## config.mk

```make
export PLATFORM = asap7
export DESIGN_NAME = parking_gate_arbiter_flat
export DESIGN_NICKNAME = d
export VERILOG_FILES = /design/src/rtl/parking_pkg.sv /design/src/rtl/parking_gate_arbiter_if.sv /design/src/rtl/parking_hold_timer.sv /design/src/rtl/parking_gate_arbiter.sv /design/src/flat_wrapper.sv
export SDC_FILE = /design/constraint.sdc
export NUM_CORES = 1
export LEC_CHECK = 0
export BUFFER_PORTS_ARGS = -buffer_cell BUFx4_ASAP7_75t_R
export CAP_MARGIN = 25
export CORE_AREA = 2 2 7.7 6.5
export CORNER = WC
export CTS_CLUSTER_DIAMETER = 50
export DETAILED_ROUTE_END_ITERATION = 8
export DIE_AREA = 0 0 9.7 8.5
export PLACE_DENSITY = 0.78
export SYNTH_ARGS = -nofsm -noshare
export SYNTH_HDL_FRONTEND = slang
export SYNTH_SLANG_ARGS = --single-unit
```

## constraint.sdc

```tcl
# times in ps, capacitances in fF
create_clock -name clk -period 522 [get_ports clk]
set_input_delay 104.4 -clock clk [delete_from_list [all_inputs] [get_ports clk]]
set_output_delay 104.4 -clock clk [all_outputs]
set_load 3 [all_outputs]
```

## src/rtl/parking_pkg.sv

```systemverilog
// Shared types for the parking gate arbiter: controller state and lane identity.
package parking_pkg;

    typedef enum logic [1:0] {
        IDLE     = 2'd0,
        OPEN_IN  = 2'd1,
        OPEN_OUT = 2'd2,
        DENY     = 2'd3
    } gate_state_t;

    typedef enum logic {
        ENTRY = 1'b0,
        EXIT  = 1'b1
    } lane_t;

    function automatic int max_int(input int a, input int b);
        return (a > b) ? a : b;
    endfunction

endpackage

```

## src/rtl/parking_gate_arbiter_if.sv

```systemverilog
// Lane requests in, gate/LED/grant/occupancy status out, bundled for the arbiter.
interface parking_gate_arbiter_if #(
    parameter int CNT_W = 4
);
    logic             entry_req;
    logic             pass_ok;
    logic             exit_req;
    logic             gate_open;
    logic             green_led;
    logic             red_led;
    logic             grant_entry;
    logic             grant_exit;
    logic [CNT_W-1:0] occupancy;
    logic             lot_full;

    modport master (
        output entry_req, pass_ok, exit_req,
        input  gate_open, green_led, red_led, grant_entry, grant_exit, occupancy, lot_full
    );

    modport slave (
        input  entry_req, pass_ok, exit_req,
        output gate_open, green_led, red_led, grant_entry, grant_exit, occupancy, lot_full
    );
endinterface

```

## src/rtl/parking_hold_timer.sv

```systemverilog
// Loadable down-counter shared by the open and deny holds; expired while the count is zero.
module parking_hold_timer #(
    parameter int WIDTH = 3
) (
    input  logic             clk,
    input  logic             reset,
    input  logic             i_load,
    input  logic [WIDTH-1:0] i_load_val,
    output logic             o_expired
);
    logic [WIDTH-1:0] r_count;

    always_ff @(posedge clk or posedge reset) begin
        if (reset) begin
            r_count <= '0;
        end else if (i_load) begin
            r_count <= i_load_val;
        end else if (r_count != '0) begin
            r_count <= r_count - WIDTH'(1);
        end
    end

    assign o_expired = (r_count == '0);
endmodule

```

## src/rtl/parking_gate_arbiter.sv

```systemverilog
// One barrier shared by the entry and exit lanes: round-robin arbitration,
// password/capacity validation, timed open/deny holds and occupancy tracking.
module parking_gate_arbiter
    import parking_pkg::*;
#(
    parameter int CAPACITY    = 8,
    parameter int OPEN_CYCLES = 4,
    parameter int DENY_CYCLES = 2
) (
    input  logic                   clk,
    input  logic                   reset,
    parking_gate_arbiter_if.slave  bus
);
    localparam int CNT_W    = $clog2(CAPACITY + 1);
    localparam int HOLD_MAX = max_int(OPEN_CYCLES, DENY_CYCLES);
    localparam int HOLD_W   = $clog2(HOLD_MAX + 1);

    // The timer is loaded with N-1 so the hold state lasts exactly N cycles.
    localparam logic [HOLD_W-1:0] OPEN_LOAD = HOLD_W'(OPEN_CYCLES - 1);
    localparam logic [HOLD_W-1:0] DENY_LOAD = HOLD_W'(DENY_CYCLES - 1);
    localparam logic [CNT_W-1:0]  CAP_VAL   = CNT_W'(CAPACITY);

    gate_state_t      r_state;
    lane_t            r_last_served;
    logic             r_entry_armed;
    logic             r_exit_armed;
    logic [CNT_W-1:0] r_occupancy;
    logic             r_gate_open;
    logic             r_green_led;
    logic             r_red_led;
    logic             r_grant_entry;
    logic             r_grant_exit;

    logic              w_lot_full;
    logic              w_entry_cand;
    logic              w_exit_cand;
    logic              w_serve_entry;
    logic              w_serve_exit;
    logic              w_entry_ok;
    logic              w_timer_load;
    logic [HOLD_W-1:0] w_timer_val;
    logic              w_expired;

    always_comb begin
        w_lot_full    = (r_occupancy == CAP_VAL);
        w_entry_cand  = bus.entry_req & r_entry_armed;
        w_exit_cand   = bus.exit_req & r_exit_armed & (r_occupancy != '0);
        // On a tie, the lane not served last time wins.
        w_serve_entry = w_entry_cand & (!w_exit_cand | (r_last_served == EXIT));
        w_serve_exit  = w_exit_cand & (!w_entry_cand | (r_last_served == ENTRY));
        w_entry_ok    = bus.pass_ok & !w_lot_full;
        w_timer_load  = (r_state == IDLE) & (w_serve_entry | w_serve_exit);
        w_timer_val   = (w_serve_entry & !w_entry_ok) ? DENY_LOAD : OPEN_LOAD;
    end

    parking_hold_timer #(
        .WIDTH (HOLD_W)
    ) u_hold_timer (
        .clk        (clk),
        .reset      (reset),
        .i_load     (w_timer_load),
        .i_load_val (w_timer_val),
        .o_expired  (w_expired)
    );

    always_ff @(posedge clk or posedge reset) begin
        if (reset) begin
            r_state       <= IDLE;
            r_last_served <= EXIT;
            r_entry_armed <= 1'b1;
            r_exit_armed  <= 1'b1;
            r_occupancy   <= '0;
            r_gate_open   <= 1'b0;
            r_green_led   <= 1'b0;
            r_red_led     <= 1'b0;
            r_grant_entry <= 1'b0;
            r_grant_exit  <= 1'b0;
        end else begin
            r_grant_entry <= 1'b0;
            r_grant_exit  <= 1'b0;
            // A low request re-arms its lane in any state; grants need req high so never collide.
            if (!bus.entry_req) r_entry_armed <= 1'b1;
            if (!bus.exit_req)  r_exit_armed  <= 1'b1;

            case (r_state)
                IDLE: begin
                    if (w_serve_entry) begin
                        r_last_served <= ENTRY;
                        if (w_entry_ok) begin
                            r_state       <= OPEN_IN;
                            r_occupancy   <= r_occupancy + CNT_W'(1);
                            r_grant_entry <= 1'b1;
                            r_gate_open   <= 1'b1;
                            r_green_led   <= 1'b1;
                            r_entry_armed <= 1'b0;
                        end else begin
                            r_state   <= DENY;
                            r_red_led <= 1'b1;
                        end
                    end else if (w_serve_exit) begin
                        r_last_served <= EXIT;
                        r_state       <= OPEN_OUT;
                        r_occupancy   <= r_occupancy - CNT_W'(1);
                        r_grant_exit  <= 1'b1;
                        r_gate_open   <= 1'b1;
                        r_green_led   <= 1'b1;
                        r_exit_armed  <= 1'b0;
                    end
                end
                OPEN_IN, OPEN_OUT: begin
                    if (w_expired) begin
                        r_state     <= IDLE;
                        r_gate_open <= 1'b0;
                        r_green_led <= 1'b0;
                    end
                end
                DENY: begin
                    if (w_expired) begin
                        r_state   <= IDLE;
                        r_red_led <= 1'b0;
                    end
                end
                default: r_state <= IDLE;
            endcase
        end
    end

    assign bus.gate_open   = r_gate_open;
    assign bus.green_led   = r_green_led;
    assign bus.red_led     = r_red_led;
    assign bus.grant_entry = r_grant_entry;
    assign bus.grant_exit  = r_grant_exit;
    assign bus.occupancy   = r_occupancy;
    assign bus.lot_full    = w_lot_full;
endmodule

```

## src/flat_wrapper.sv

```systemverilog
// flat-port wrapper written by rule: the top's interface ports become plain ports
module parking_gate_arbiter_flat import parking_pkg::*;
#(
    parameter int CAPACITY    = 8,
    parameter int OPEN_CYCLES = 4,
    parameter int DENY_CYCLES = 2
)
  (clk, reset, bus_entry_req, bus_pass_ok, bus_exit_req, bus_gate_open, bus_green_led, bus_red_led, bus_grant_entry, bus_grant_exit, bus_occupancy, bus_lot_full);
  parking_gate_arbiter_if #(.CNT_W(($clog2(CAPACITY + 1)))) bus_i ();
  input  logic clk;
  input  logic reset;
  input wire logic [$bits(bus_i.entry_req)-1:0] bus_entry_req;
  input wire logic [$bits(bus_i.pass_ok)-1:0] bus_pass_ok;
  input wire logic [$bits(bus_i.exit_req)-1:0] bus_exit_req;
  output wire logic [$bits(bus_i.gate_open)-1:0] bus_gate_open;
  output wire logic [$bits(bus_i.green_led)-1:0] bus_green_led;
  output wire logic [$bits(bus_i.red_led)-1:0] bus_red_led;
  output wire logic [$bits(bus_i.grant_entry)-1:0] bus_grant_entry;
  output wire logic [$bits(bus_i.grant_exit)-1:0] bus_grant_exit;
  output wire logic [$bits(bus_i.occupancy)-1:0] bus_occupancy;
  output wire logic [$bits(bus_i.lot_full)-1:0] bus_lot_full;
  assign bus_i.entry_req = bus_entry_req;
  assign bus_i.pass_ok = bus_pass_ok;
  assign bus_i.exit_req = bus_exit_req;
  assign bus_gate_open = bus_i.gate_open;
  assign bus_green_led = bus_i.green_led;
  assign bus_red_led = bus_i.red_led;
  assign bus_grant_entry = bus_i.grant_entry;
  assign bus_grant_exit = bus_i.grant_exit;
  assign bus_occupancy = bus_i.occupancy;
  assign bus_lot_full = bus_i.lot_full;
  parking_gate_arbiter #(.CAPACITY(CAPACITY), .OPEN_CYCLES(OPEN_CYCLES), .DENY_CYCLES(DENY_CYCLES)) u_core (.clk(clk), .reset(reset), .bus(bus_i));
endmodule
```

==> metrics.md, run 1 <==
| Metric | Value |
|---|---|
| Clock Pin Slew Worst Setup and Hold Paths | `46 ps` |
| Ports | `15` |
| Req. time, crit path | `roughly 560 ps` |
| Cell taking the most area after synthesis | `DFFASRHQNx1` |
| Full die area | `roughly 82 sq um` |
| Cts bufs inserted | `3` |
| Area share of the largest cell type after synthesis | `0.465` |
| Max rail drop VDD | `~4500 uV` |
| Buf+Inv Stages, Crit Path | `2` |
| Vias in the first global route | `~810` |
| FF+latch count, synth | `16` |
| Yosys warns | `1` |
| Routed Wire Length | `between 200 and 250 um` |
| CTS Sinks | `16` |
| Synth top cells by count | `INVx1 (19), DFFASRHQNx1 (16), AOI21x1 (6), OA21x2 (6)` |
| Tightest Pin Transition | `roughly 130 ps` |
| CTS resizes | `0` |
| # diodes | `0` |
| Setup TNS | `0 ps` |
| Largest delay share family, worst path | `simple AND/OR/NAND/NOR gates` |
| GRT Total Usage | `0.0346` |
| Final Hold Fails | `0` |
| Cell-by-cell trace of the critical path | `AND4x2, OR4x1, AND2x2, INVx1, FAx1, INVx1, AND3x1, OA21x2, XNOR2x2` |
| DRT Pass-1 Iters | `2` |
| Vias post-DR | `845` |
| Worst rel slew slack | `0.585` |
| Layout area overhead | `24.5%` |
| Core box area | `roughly 24 sq um` |
| Syn Inst Count | `91` |
| Period utilisation layout | `0.923` |
| First-pass GRT wire length | `roughly 360 um` |
| Worst Skew | `approximately 6.6 ps` |
| Initial Util | `0.538` |
| Hold Crit Class | `primary input to flop` |
| Critical path type | `flop to flop` |
| Post-synth top flop | `DFFASRHQNx1` |
| Hold buffers post-CTS | `0` |
| Worst-skew pair later-pin latency | `between 60 and 70 ps` |
| Non-Filler Instances | `between 150 and 200` |
| Max-Cap Viols | `0` |
| Port buffer count | `14` |
| CTS tree | `built` |
| Syn Std Cell Area | `~13 sq um` |
| Synthesized area per cell | `around 0.14 sq um` |
| Routed wire length per instance | `around 1.4 um` |
| Post-synth ARST share | `1.00` |
| Crit path DAT | `~520 ps` |
| Min-delay src | `bus_exit_req` |
| Floorplan row count | `16` |
| M4 Wirelength | `roughly 23 um` |
| Die Y | `about 8.5 um` |
| Pin count of the biggest net entering global routing | `10` |
| Worst Setup SP | `u_core.bus.occupancy[1]` |
| Clock buffer depth | `2` |
| CP most frequent cell | `INVx1` |
| Uppermost layer routed | `M5` |
| Vias per inst | `about 5.5` |
| Worst R2R Start | `u_core.bus.occupancy[1]` |
| Most numerous cell in the Yosys netlist | `INVx1` |
| CP endpoint kind | `flop` |
| First DRT Iteration DRCs | `32` |
| Run status | `complete, no violations` |
| Seq/Total Area, Yosys | `0.465` |
| Max Slew Vio Count | `0` |
| Fillcell total | `between 100 and 150` |
| Post-route ant nets | `0` |
| Share of layout cells above drive strength 1 | `0.341` |
| Synth unique cells | `25` |
| Unrepaired setup endpoints after global routing | `false` |
| LEAKAGE | `between 100 and 150 nW` |
| Startpoint types | `flop` |
| Net count, final | `130` |
| Top cells by area, synth | `DFFASRHQNx1 (46%), INVx1 (6.4%), AOI21x1 (5.4%), OA21x2 (4.7%), XNOR2x2 (3.7%)` |
| M2 wire length | `85 um` |
| Postcts setup bufs | `0` |
| Final Wtd Congestion | `about 0.47` |
| Minimum clock period | `482 ps` |
| M3 WL | `about 96 um` |
| Pwr/cell area | `between 10000 and 15000 nW/um^2` |
| Dpl cells | `around 150` |
| H-tree Lvls | `1` |
| Area of the multi-input gates | `5.53 sq um` |
| CTS Root Buffer Type | `BUFx2` |
| DRC errors left | `0` |
| Crit-path max FO | `4` |
| Fmax | `2080 MHz` |
| Register area | `6.07 sq um` |
| Post-DP HPWL | `between 150 and 200 um` |
| Max stage delay on crit path | `roughly 110 ps` |
| Total global routing overflow | `0` |
| Die Wd | `~9.7 um` |
| Final setup viols | `0` |
| Worst-path cell with the longest stage delay | `DFFASRHQNx1` |
layout make-up:
type	instances	area share
sequential	16	0.373
multi-input combinational	49	0.340
timing repair buffer	19	0.110
tie	16	0.0431
clock buffer	4	0.0242
inverter	19	0.0512
tap	32	0.0575
registers in the layout, indices dropped and copies added (netlist names):
name	cells
u_core.bus.gate_open	1
u_core.bus.grant_entry	1
u_core.bus.occupancy	4
u_core.bus.red_led	1
u_core.u_hold_timer.r_count	3
u_core.r_last_served	1
u_core.bus.grant_exit	1
u_core.r_state	2
u_core.r_entry_armed	1
u_core.r_exit_armed	1
layer usage:
layer  track usage  vias to the layer above
M2          0.0731                      457
M5          0.0223                        0
M1               -                      335
M6               0                        0
M3          0.0628                       44
M7               0                        -
M4          0.0124                        9
report_power, final:
| group | total [W] | switching (W) | leakage, nW | internal [W] |
|---|---|---|---|---|
| clock | 0.0000186 | 0.00000893 | 6.13 | 0.00000964 |
| combinational | 0.0000948 | 0.0000477 | 103 | 0.0000470 |
| sequential | 0.0000548 | 0.00000970 | 38.5 | 0.0000450 |
| total | 0.000168 | 0.0000664 | 147 | 0.000102 |
kinds of logic after synthesis:
family	after synthesis	synth area share
buffers and inverters	25	0.108
AO/OA/AOI/OAI	22	0.193
AND/OR/NAND/NOR	22	0.165
flip-flops	16	0.465
XOR/XNOR	4	0.0492
adder cells (fa/ha/maj)	1	0.0156
other	1	0.00335
through the flow:
stage           util  hold WS (ps)  total power (W)  instance area [sq um]  setup slack (ps)
2_1_floorplan      -          88.8         0.000135                   13.7              34.9
3_3_place_gp   0.653          92.3         0.000150                   15.8              46.0
3_5_place_dp   0.653          93.5         0.000151                   15.8              34.6
4_1_cts        0.669          51.0         0.000169                   16.2              37.9
5_1_grt        0.669          46.5         0.000175                   16.2              29.2
6_report       0.669          50.6         0.000168                   16.2              40.2
placed cells by master (no fill, tap or decap):
cell	Yosys	routed
AO22x2	1	1
BUFx2	4	8
OR3x1	2	2
BUFx4	0	14
DFFASRHQNx1	16	16
AND3x1	4	4
NAND3x1	1	1
AND4x2	1	1
OA21x2	6	6
AND2x2	4	4
NOR3x1	1	1
OA211x2	2	2
NOR2x1	3	3
FAx1	1	1
OA31x2	1	1
XOR2x2	1	1
OR4x1	2	2
AND5x1	1	1
TIEHIx1	1	16
INVx1	19	19
AO21x1	3	3
NAND2x1	3	3
OAI21x1	3	3
AOI21x1	6	6
XNOR2x2	3	3
BUFx8	0	1
worst paths after layout:
check / end / slack, ps / cells after the start
setup / recovery: u_core.bus.occupancy[2] / 40 / 9
hold / removal: u_core.r_exit_armed / 51 / 2
setup reg to reg: u_core.bus.occupancy[2] / 40 / 9
min in group asynchronous: u_core.bus.occupancy[2] / 71 / 2
hold reg to reg: u_core.bus.red_led / 92 / 1
max in group asynchronous: u_core.bus.grant_entry / 338 / 3
(Power assumes the default switching activity.)
==> run 2: changes to the inputs <==
--- a/config.mk
+++ b/config.mk
@@ -12,6 +12,7 @@
 export CTS_CLUSTER_DIAMETER = 50
 export DETAILED_ROUTE_END_ITERATION = 8
 export DIE_AREA = 0 0 9.7 8.5
+export MAX_ROUTING_LAYER = M5
 export PLACE_DENSITY = 0.78
 export SYNTH_ARGS = -nofsm -noshare
 export SYNTH_HDL_FRONTEND = slang
==> run 2 against run 1 <==
Design area is 1.5% lower. Global-route usage is 1.2 points higher. Hold slack better by 3.0 ps. Wire length stayed put. Combinational power is 0.8% lower. Core utilization is 1.0 points lower. Fmax hardly changed. Die area stayed put. Clock skew is 1.3 ps lower. Count of clock-buffer cells in the layout is 1 lower. Via count is 1.4% higher. Sequential power hardly changed.
==> metrics.md, run 2 (same netlist as run 1, synthesis figures left out) <==
| Metric | Value |
|---|---|
| Max reg flops | `4` |
| Final setup viols | `0` |
| Final Hold Fails | `0` |
| Worst rel slew slack | `0.307` |
| Req. time, crit path | `about 560 ps` |
| First DRT Iteration DRCs | `13` |
| Port buffer count | `14` |
| Worst Skew | `between 5 and 6 ps` |
| GRT Total Usage | `0.0468` |
| Vias post-DR | `around 860` |
| DRT Pass-1 Iters | `2` |
| Final Worst Setup Slack | `roughly 40 ps` |
| Routed Wire Length | `between 200 and 250 um` |
| Clock buffer depth | `2` |
| Vias per inst | `~5.6` |
| Commonest non-fill, non-tap cell in the layout | `INVx1` |
| Minimum clock period | `482 ps` |
| Crit-path max FO | `4` |
| Share of layout cells above drive strength 1 | `0.331` |
| Commonest non-fill, non-tap cells in the layout | `INVx1 (19), DFFASRHQNx1 (16), TIEHIx1 (16), BUFx4 (14), BUFx2 (7)` |
| CTS Sinks | `16` |
| Postcts setup bufs | `0` |
| LEAKAGE | `about 140 nW` |
| Worst-skew pair later-pin latency | `roughly 64 ps` |
| Crit path DAT | `522 ps` |
| Period utilisation layout | `0.923` |
| Routed wire length per instance | `~1.4 um` |
| Run status | `complete, no violations` |
| Pwr/cell area | `just over 10000 nW/um^2` |
| Fmax | `about 2100 MHz` |
| Final Core Density | `0.659` |
| Pre-CTS setup slack | `around 36 ps` |
| Initial Util | `0.538` |
| Cts bufs inserted | `3` |
| First-pass GRT wire length | `377 um` |
| Hold Crit Class | `primary input to flop` |
| Core box area | `~24 sq um` |
| Die Wd | `between 9 and 10 um` |
| CTS Root Buffer Type | `BUFx2` |
| Max rail drop VDD | `around 4500 uV` |
| Layout area overhead | `22.6%` |
| Vias in the first global route | `just over 800` |
| Max-Cap Viols | `0` |
| Pin count of the biggest net entering global routing | `17` |
| DRC errors left | `0` |
| Ports | `15` |
| Die Y | `about 8.5 um` |
| Net count, final | `~130` |
| Total global routing overflow | `0` |
| Post-DP HPWL | `~180 um` |
| CTS tree | `built` |
| Critical path type | `flop to flop` |
| Tightest Pin Transition | `about 220 ps` |
| CTS resizes | `0` |
| Unrepaired setup endpoints after global routing | `false` |
| Full die area | `82.5 sq um` |
| Max Slew Vio Count | `0` |
| Clock Pin Slew Worst Setup and Hold Paths | `roughly 41 ps` |
| # diodes | `0` |
| H-tree Lvls | `1` |
| Setup TNS | `0 ps` |
| Floorplan row count | `16` |
| CP endpoint kind | `flop` |
| Final Wtd Congestion | `around 0.52` |
| Fillcell total | `approximately 140` |
| Post-route ant nets | `0` |
| Hold buffers post-CTS | `0` |
| Startpoint types | `flop` |
==> run 2: cell count changes in the layout (fill, tap and decap cells not counted), sizes merged <==
cell | previous run | this run
BUF | 23 | 21
==> run 2: path summary, 6_finish.rpt <==
path                                    startpoint                 endpoint  slack, ps  depth (start not counted)
setup / recovery           u_core.bus.occupancy[1]  u_core.bus.occupancy[2]         40                          9
hold / removal                        bus_exit_req      u_core.r_exit_armed         54                          2
setup reg to reg           u_core.bus.occupancy[1]  u_core.bus.occupancy[2]         40                          9
hold reg to reg                  u_core.r_state[1]        u_core.r_state[1]         94                          1
max in group asynchronous                    reset      u_core.r_exit_armed        321                          2
min in group asynchronous                    reset  u_core.bus.occupancy[2]        101                          2
==> run 2: power breakdown <==
group	leakage (nW)	total [W]	internal [W]	switching, W
Sequential	38.5	0.0000551	0.0000451	0.00000993
Clock	2.83	0.0000129	0.00000464	0.00000825
Combinational	102	0.0000940	0.0000469	0.0000470
==> run 2: metrics by stage <==
| step | hold slack [ps] | instances | power [W] | cell area [sq um] |
|---|---|---|---|---|
| 6_report | 53.7 | 153 | 0.000162 | 16.0 |
| 5_1_grt | 48.1 | 153 | 0.000170 | 16.0 |
| 4_1_cts | 52.9 | 153 | 0.000163 | 16.0 |
| 3_5_place_dp | 96.3 | 150 | 0.000151 | 15.8 |
| 3_3_place_gp | 93.0 | 150 | 0.000149 | 15.8 |
| 2_1_floorplan | 88.8 | 106 | 0.000135 | 13.7 |
==> run 2: worst max-delay path, stage by stage, from the launching register on <==
cell	delay, ps
DFFASRHQNx1	115
AND4x2	46
OR4x1	64
AND2x2	40
INVx1	26
FAx1	31
INVx1	29
AND3x1	41
OA21x2	32
XNOR2x2	32
==> run 2: area by class of cell <==
cell class	count	area [sq um]	share of cell area
flip-flops and latches	16	6.07	0.379
repair buffers	18	1.72	0.108
tie cells	16	0.700	0.0438
multi-input cells	49	5.53	0.345
well taps	32	0.933	0.0583
inverters	19	0.831	0.0520
clock buffers	3	0.219	0.0137
==> run 2: per-layer routing <==
metal | wire length [um] | up-vias | global-route usage
M5 | 12 | 0 | 0.0223
M1 | - | 332 | -
M6 | 0 | 0 | -
M7 | 0 | - | -
M2 | 86 | 474 | 0.0794
M3 | 100 | 43 | 0.0616
M4 | 19 | 8 | 0.0143
==> run 3: changes to the inputs <==
--- a/config.mk
+++ b/config.mk
@@ -7,13 +7,15 @@
 export LEC_CHECK = 0
 export BUFFER_PORTS_ARGS = -buffer_cell BUFx4_ASAP7_75t_R
 export CAP_MARGIN = 25
-export CORE_AREA = 2 2 7.7 6.5
+export CORE_AREA = 2 2 7.8 6.6
 export CORNER = WC
 export CTS_CLUSTER_DIAMETER = 50
 export DETAILED_ROUTE_END_ITERATION = 8
-export DIE_AREA = 0 0 9.7 8.5
+export DIE_AREA = 0 0 9.8 8.6
 export MAX_ROUTING_LAYER = M5
-export PLACE_DENSITY = 0.78
+export PLACE_DENSITY = 0.76
 export SYNTH_ARGS = -nofsm -noshare
 export SYNTH_HDL_FRONTEND = slang
+export SYNTH_HIERARCHICAL = 1
+export SYNTH_MINIMUM_KEEP_SIZE = 0
 export SYNTH_SLANG_ARGS = --single-unit
==> run 3 against run 2 <==
Via count grew 2.7%. First-iteration DRC count increased by 69%. Cell count rose by 4.6%. Sequential share of layout area fell by 1.5 points. Critical path type unchanged.
==> metrics.md, run 3 <==
| Metric | Value |
|---|---|
| Run status | `complete, no violations` |
| Area share of the largest cell type after synthesis | `0.459` |
| Final setup viols | `0` |
| GRT Total Usage | `0.0465` |
| Syn Std Cell Area | `13.2 sq um` |
| Worst rel slew slack | `0.382` |
| Buf+Inv Stages, Crit Path | `2` |
| # diodes | `0` |
| Cts bufs inserted | `3` |
| M3 Usage GRT | `0.0650` |
| Max Slew Vio Count | `0` |
| Share of layout cells above drive strength 1 | `0.367` |
| Yosys warns | `34` |
| Pwr/cell area | `approximately 10000 nW/um^2` |
| Synth top cells by count | `INVx1 (21), DFFASRHQNx1 (16), AND3x1 (5), AOI21x1 (5)` |
| Die Y | `~8.6 um` |
| CTS tree | `built` |
| First DRT Iteration DRCs | `22` |
| Critical path type | `flop to flop` |
| Startpoint types | `flop` |
| Routed Wire Length | `about 230 um` |
| Minimum clock period | `around 470 ps` |
| Period utilisation layout | `0.902` |
| Hold Crit Class | `primary input to async pin` |
| Pin count of the biggest net entering global routing | `14` |
| Ports | `15` |
| Max rail drop VDD | `4870 uV` |
| Commonest non-fill, non-tap cell in the layout | `INVx1` |
| GRT busiest layer | `M2` |
| Register area | `between 6 and 7 sq um` |
| Full die area | `about 84 sq um` |
| M2 Usage GRT | `0.0774` |
| Area after DPL | `16.2 sq um` |
| Vias post-DR | `880` |
| Final Instance Area | `between 15 and 20 sq um` |
| Top cells by area, synth | `DFFASRHQNx1 (46%), INVx1 (6.9%), AOI21x1 (4.4%), XNOR2x2 (3.6%), AND3x1 (3.3%)` |
| Vias per inst | `~5.5` |
| Largest delay share family, worst path | `simple AND/OR/NAND/NOR gates` |
| DRT Pass-1 Iters | `3` |
| Area of the multi-input gates | `roughly 5.6 sq um` |
| Worst-path cell with the longest stage delay | `DFFASRHQNx1` |
| CTS Root Buffer Type | `BUFx2` |
| Clock buffer depth | `2` |
| Max stage delay on crit path | `around 100 ps` |
| CTS resizes | `0` |
| Post-synth top flop | `DFFASRHQNx1` |
| Hold buffers post-CTS | `0` |
| Core box area | `between 20 and 25 sq um` |
| Fmax | `between 2000 and 2500 MHz` |
| First-pass GRT wire length | `between 300 and 400 um` |
| Cell-by-cell trace of the critical path | `AND4x2, OR4x2, AND2x4, INVx2, FAx1, INVx1, AND3x1, OA21x2, XNOR2x2` |
| Cell taking the most area after synthesis | `DFFASRHQNx1` |
| Die Wd | `a little under 10 um` |
| CTS Sinks | `16` |
| Routed wire length per instance | `around 1.5 um` |
| Port buffer count | `14` |
| M3 WL | `about 110 um` |
| Seq/Total Area, Yosys | `0.459` |
| Crit path DAT | `510 ps` |
| Worst Skew | `around 5 ps` |
| Unrepaired setup endpoints after global routing | `false` |
| Req. time, crit path | `about 560 ps` |
| Final Core Density | `0.673` |
| Initial Util | `0.535` |
| Synth unique cells | `34` |
| Tightest Pin Transition | `between 150 and 200 ps` |
| Net count, final | `135` |
| Final Hold Fails | `0` |
| Post-DP HPWL | `roughly 190 um` |
| Floorplan row count | `16` |
| Synthesized area per cell | `between 0.1 and 0.15 sq um` |
| Setup TNS | `0 ps` |
| M4 usage | `0.0232` |
| Syn Inst Count | `94` |
| CP endpoint kind | `flop` |
| LEAKAGE | `roughly 150 nW` |
| DRC errors left | `0` |
| Commonest non-fill, non-tap cells in the layout | `INVx1 (21), TIEHIx1 (17), DFFASRHQNx1 (16), BUFx4 (14), BUFx2 (7)` |
| Vias in the first global route | `about 850` |
| Post-synth ARST share | `1.00` |
| Most numerous cell in the Yosys netlist | `INVx1` |
| Layout area overhead | `25.8%` |
| Final Wtd Congestion | `approximately 0.54` |
| Postcts setup bufs | `0` |
| Final hold slack | `51.3 ps` |
| Max-Cap Viols | `0` |
| Worst-skew pair later-pin latency | `roughly 65 ps` |
| M2 wire length | `~97 um` |
| FF+latch count, synth | `16` |
| Clock Pin Slew Worst Setup and Hold Paths | `45 ps` |
| H-tree Lvls | `1` |
| Max reg flops | `4` |
| M4 Wirelength | `about 21 um` |
| Crit-path max FO | `5` |
| Post-route ant nets | `0` |
| Fillcell total | `132` |
| Total global routing overflow | `0` |
## run 3: worst paths after layout
| kind | slack, ps | endpoint | depth (start not counted) | startpoint |
|---|---|---|---|---|
| setup / recovery | 51 | u_core/bus.occupancy[2] | 9 | u_core/bus.occupancy[1] |
| setup reg to reg | 51 | u_core/bus.occupancy[2] | 9 | u_core/bus.occupancy[1] |
| hold / removal | 51 | u_core/u_hold_timer/r_count[2] | 2 | reset |
| min in group clk | 52 | u_core/r_exit_armed | 2 | bus_exit_req |
| hold reg to reg | 89 | u_core/bus.red_led | 1 | u_core/bus.red_led |
| max in group asynchronous | 336 | u_core/r_entry_armed | 2 | reset |
## run 3: power breakdown
part | internal, W | total (W) | switching, W
Clock | 0.00000964 | 0.0000188 | 0.00000912
Sequential | 0.0000466 | 0.0000559 | 0.00000919
Combinational | 0.0000504 | 0.0000999 | 0.0000494
## run 3: metrics by stage
step	instances	setup WS, ps	total power [W]
after floorplan	109	36.0	0.000134
after global placement	156	38.9	0.000156
after detailed placement	156	33.2	0.000157
after CTS	160	50.6	0.000176
after global routing	160	39.4	0.000182
final	160	51.3	0.000175
## run 3: worst reg2reg max path: cells and delay by family, from the launching register on
kind | cells | stage delay (ps)
and+or+nand+nor | 4 | 206
DFF | 1 | 103
buffers and inverters | 2 | 46
xor gates and xnor gates | 1 | 33
AOI/OAI and AO/OA | 1 | 32
adders and majority gates | 1 | 25
## run 3: area by class of cell
type,count,share of cell area
tie,18,0.0473
sequential,16,0.365
inverter,24,0.0657
clock buffer,4,0.0237
timing repair buffer,18,0.103
multi-input combinational,48,0.339
tap,32,0.0561
## run 3: layer usage
metal	share of wire	up-vias
M7	0	-
M6	0	0
M3	0.46	35
M4	0.090	9
M2	0.42	488
M5	0.026	0
M1	-	348
## run 3: cell families (layout without fill, tap and decap cells)
kind of cell	Yosys count	in the layout	share of synthesized area
other	3	18	0.00992
adder cells (fa/ha/maj)	1	1	0.0154
buffers and inverters	27	46	0.105
flip-flops	16	16	0.459
AND/OR/NAND/NOR	19	19	0.149
AO/OA/AOI/OAI	24	24	0.213
XOR/XNOR	4	4	0.0496
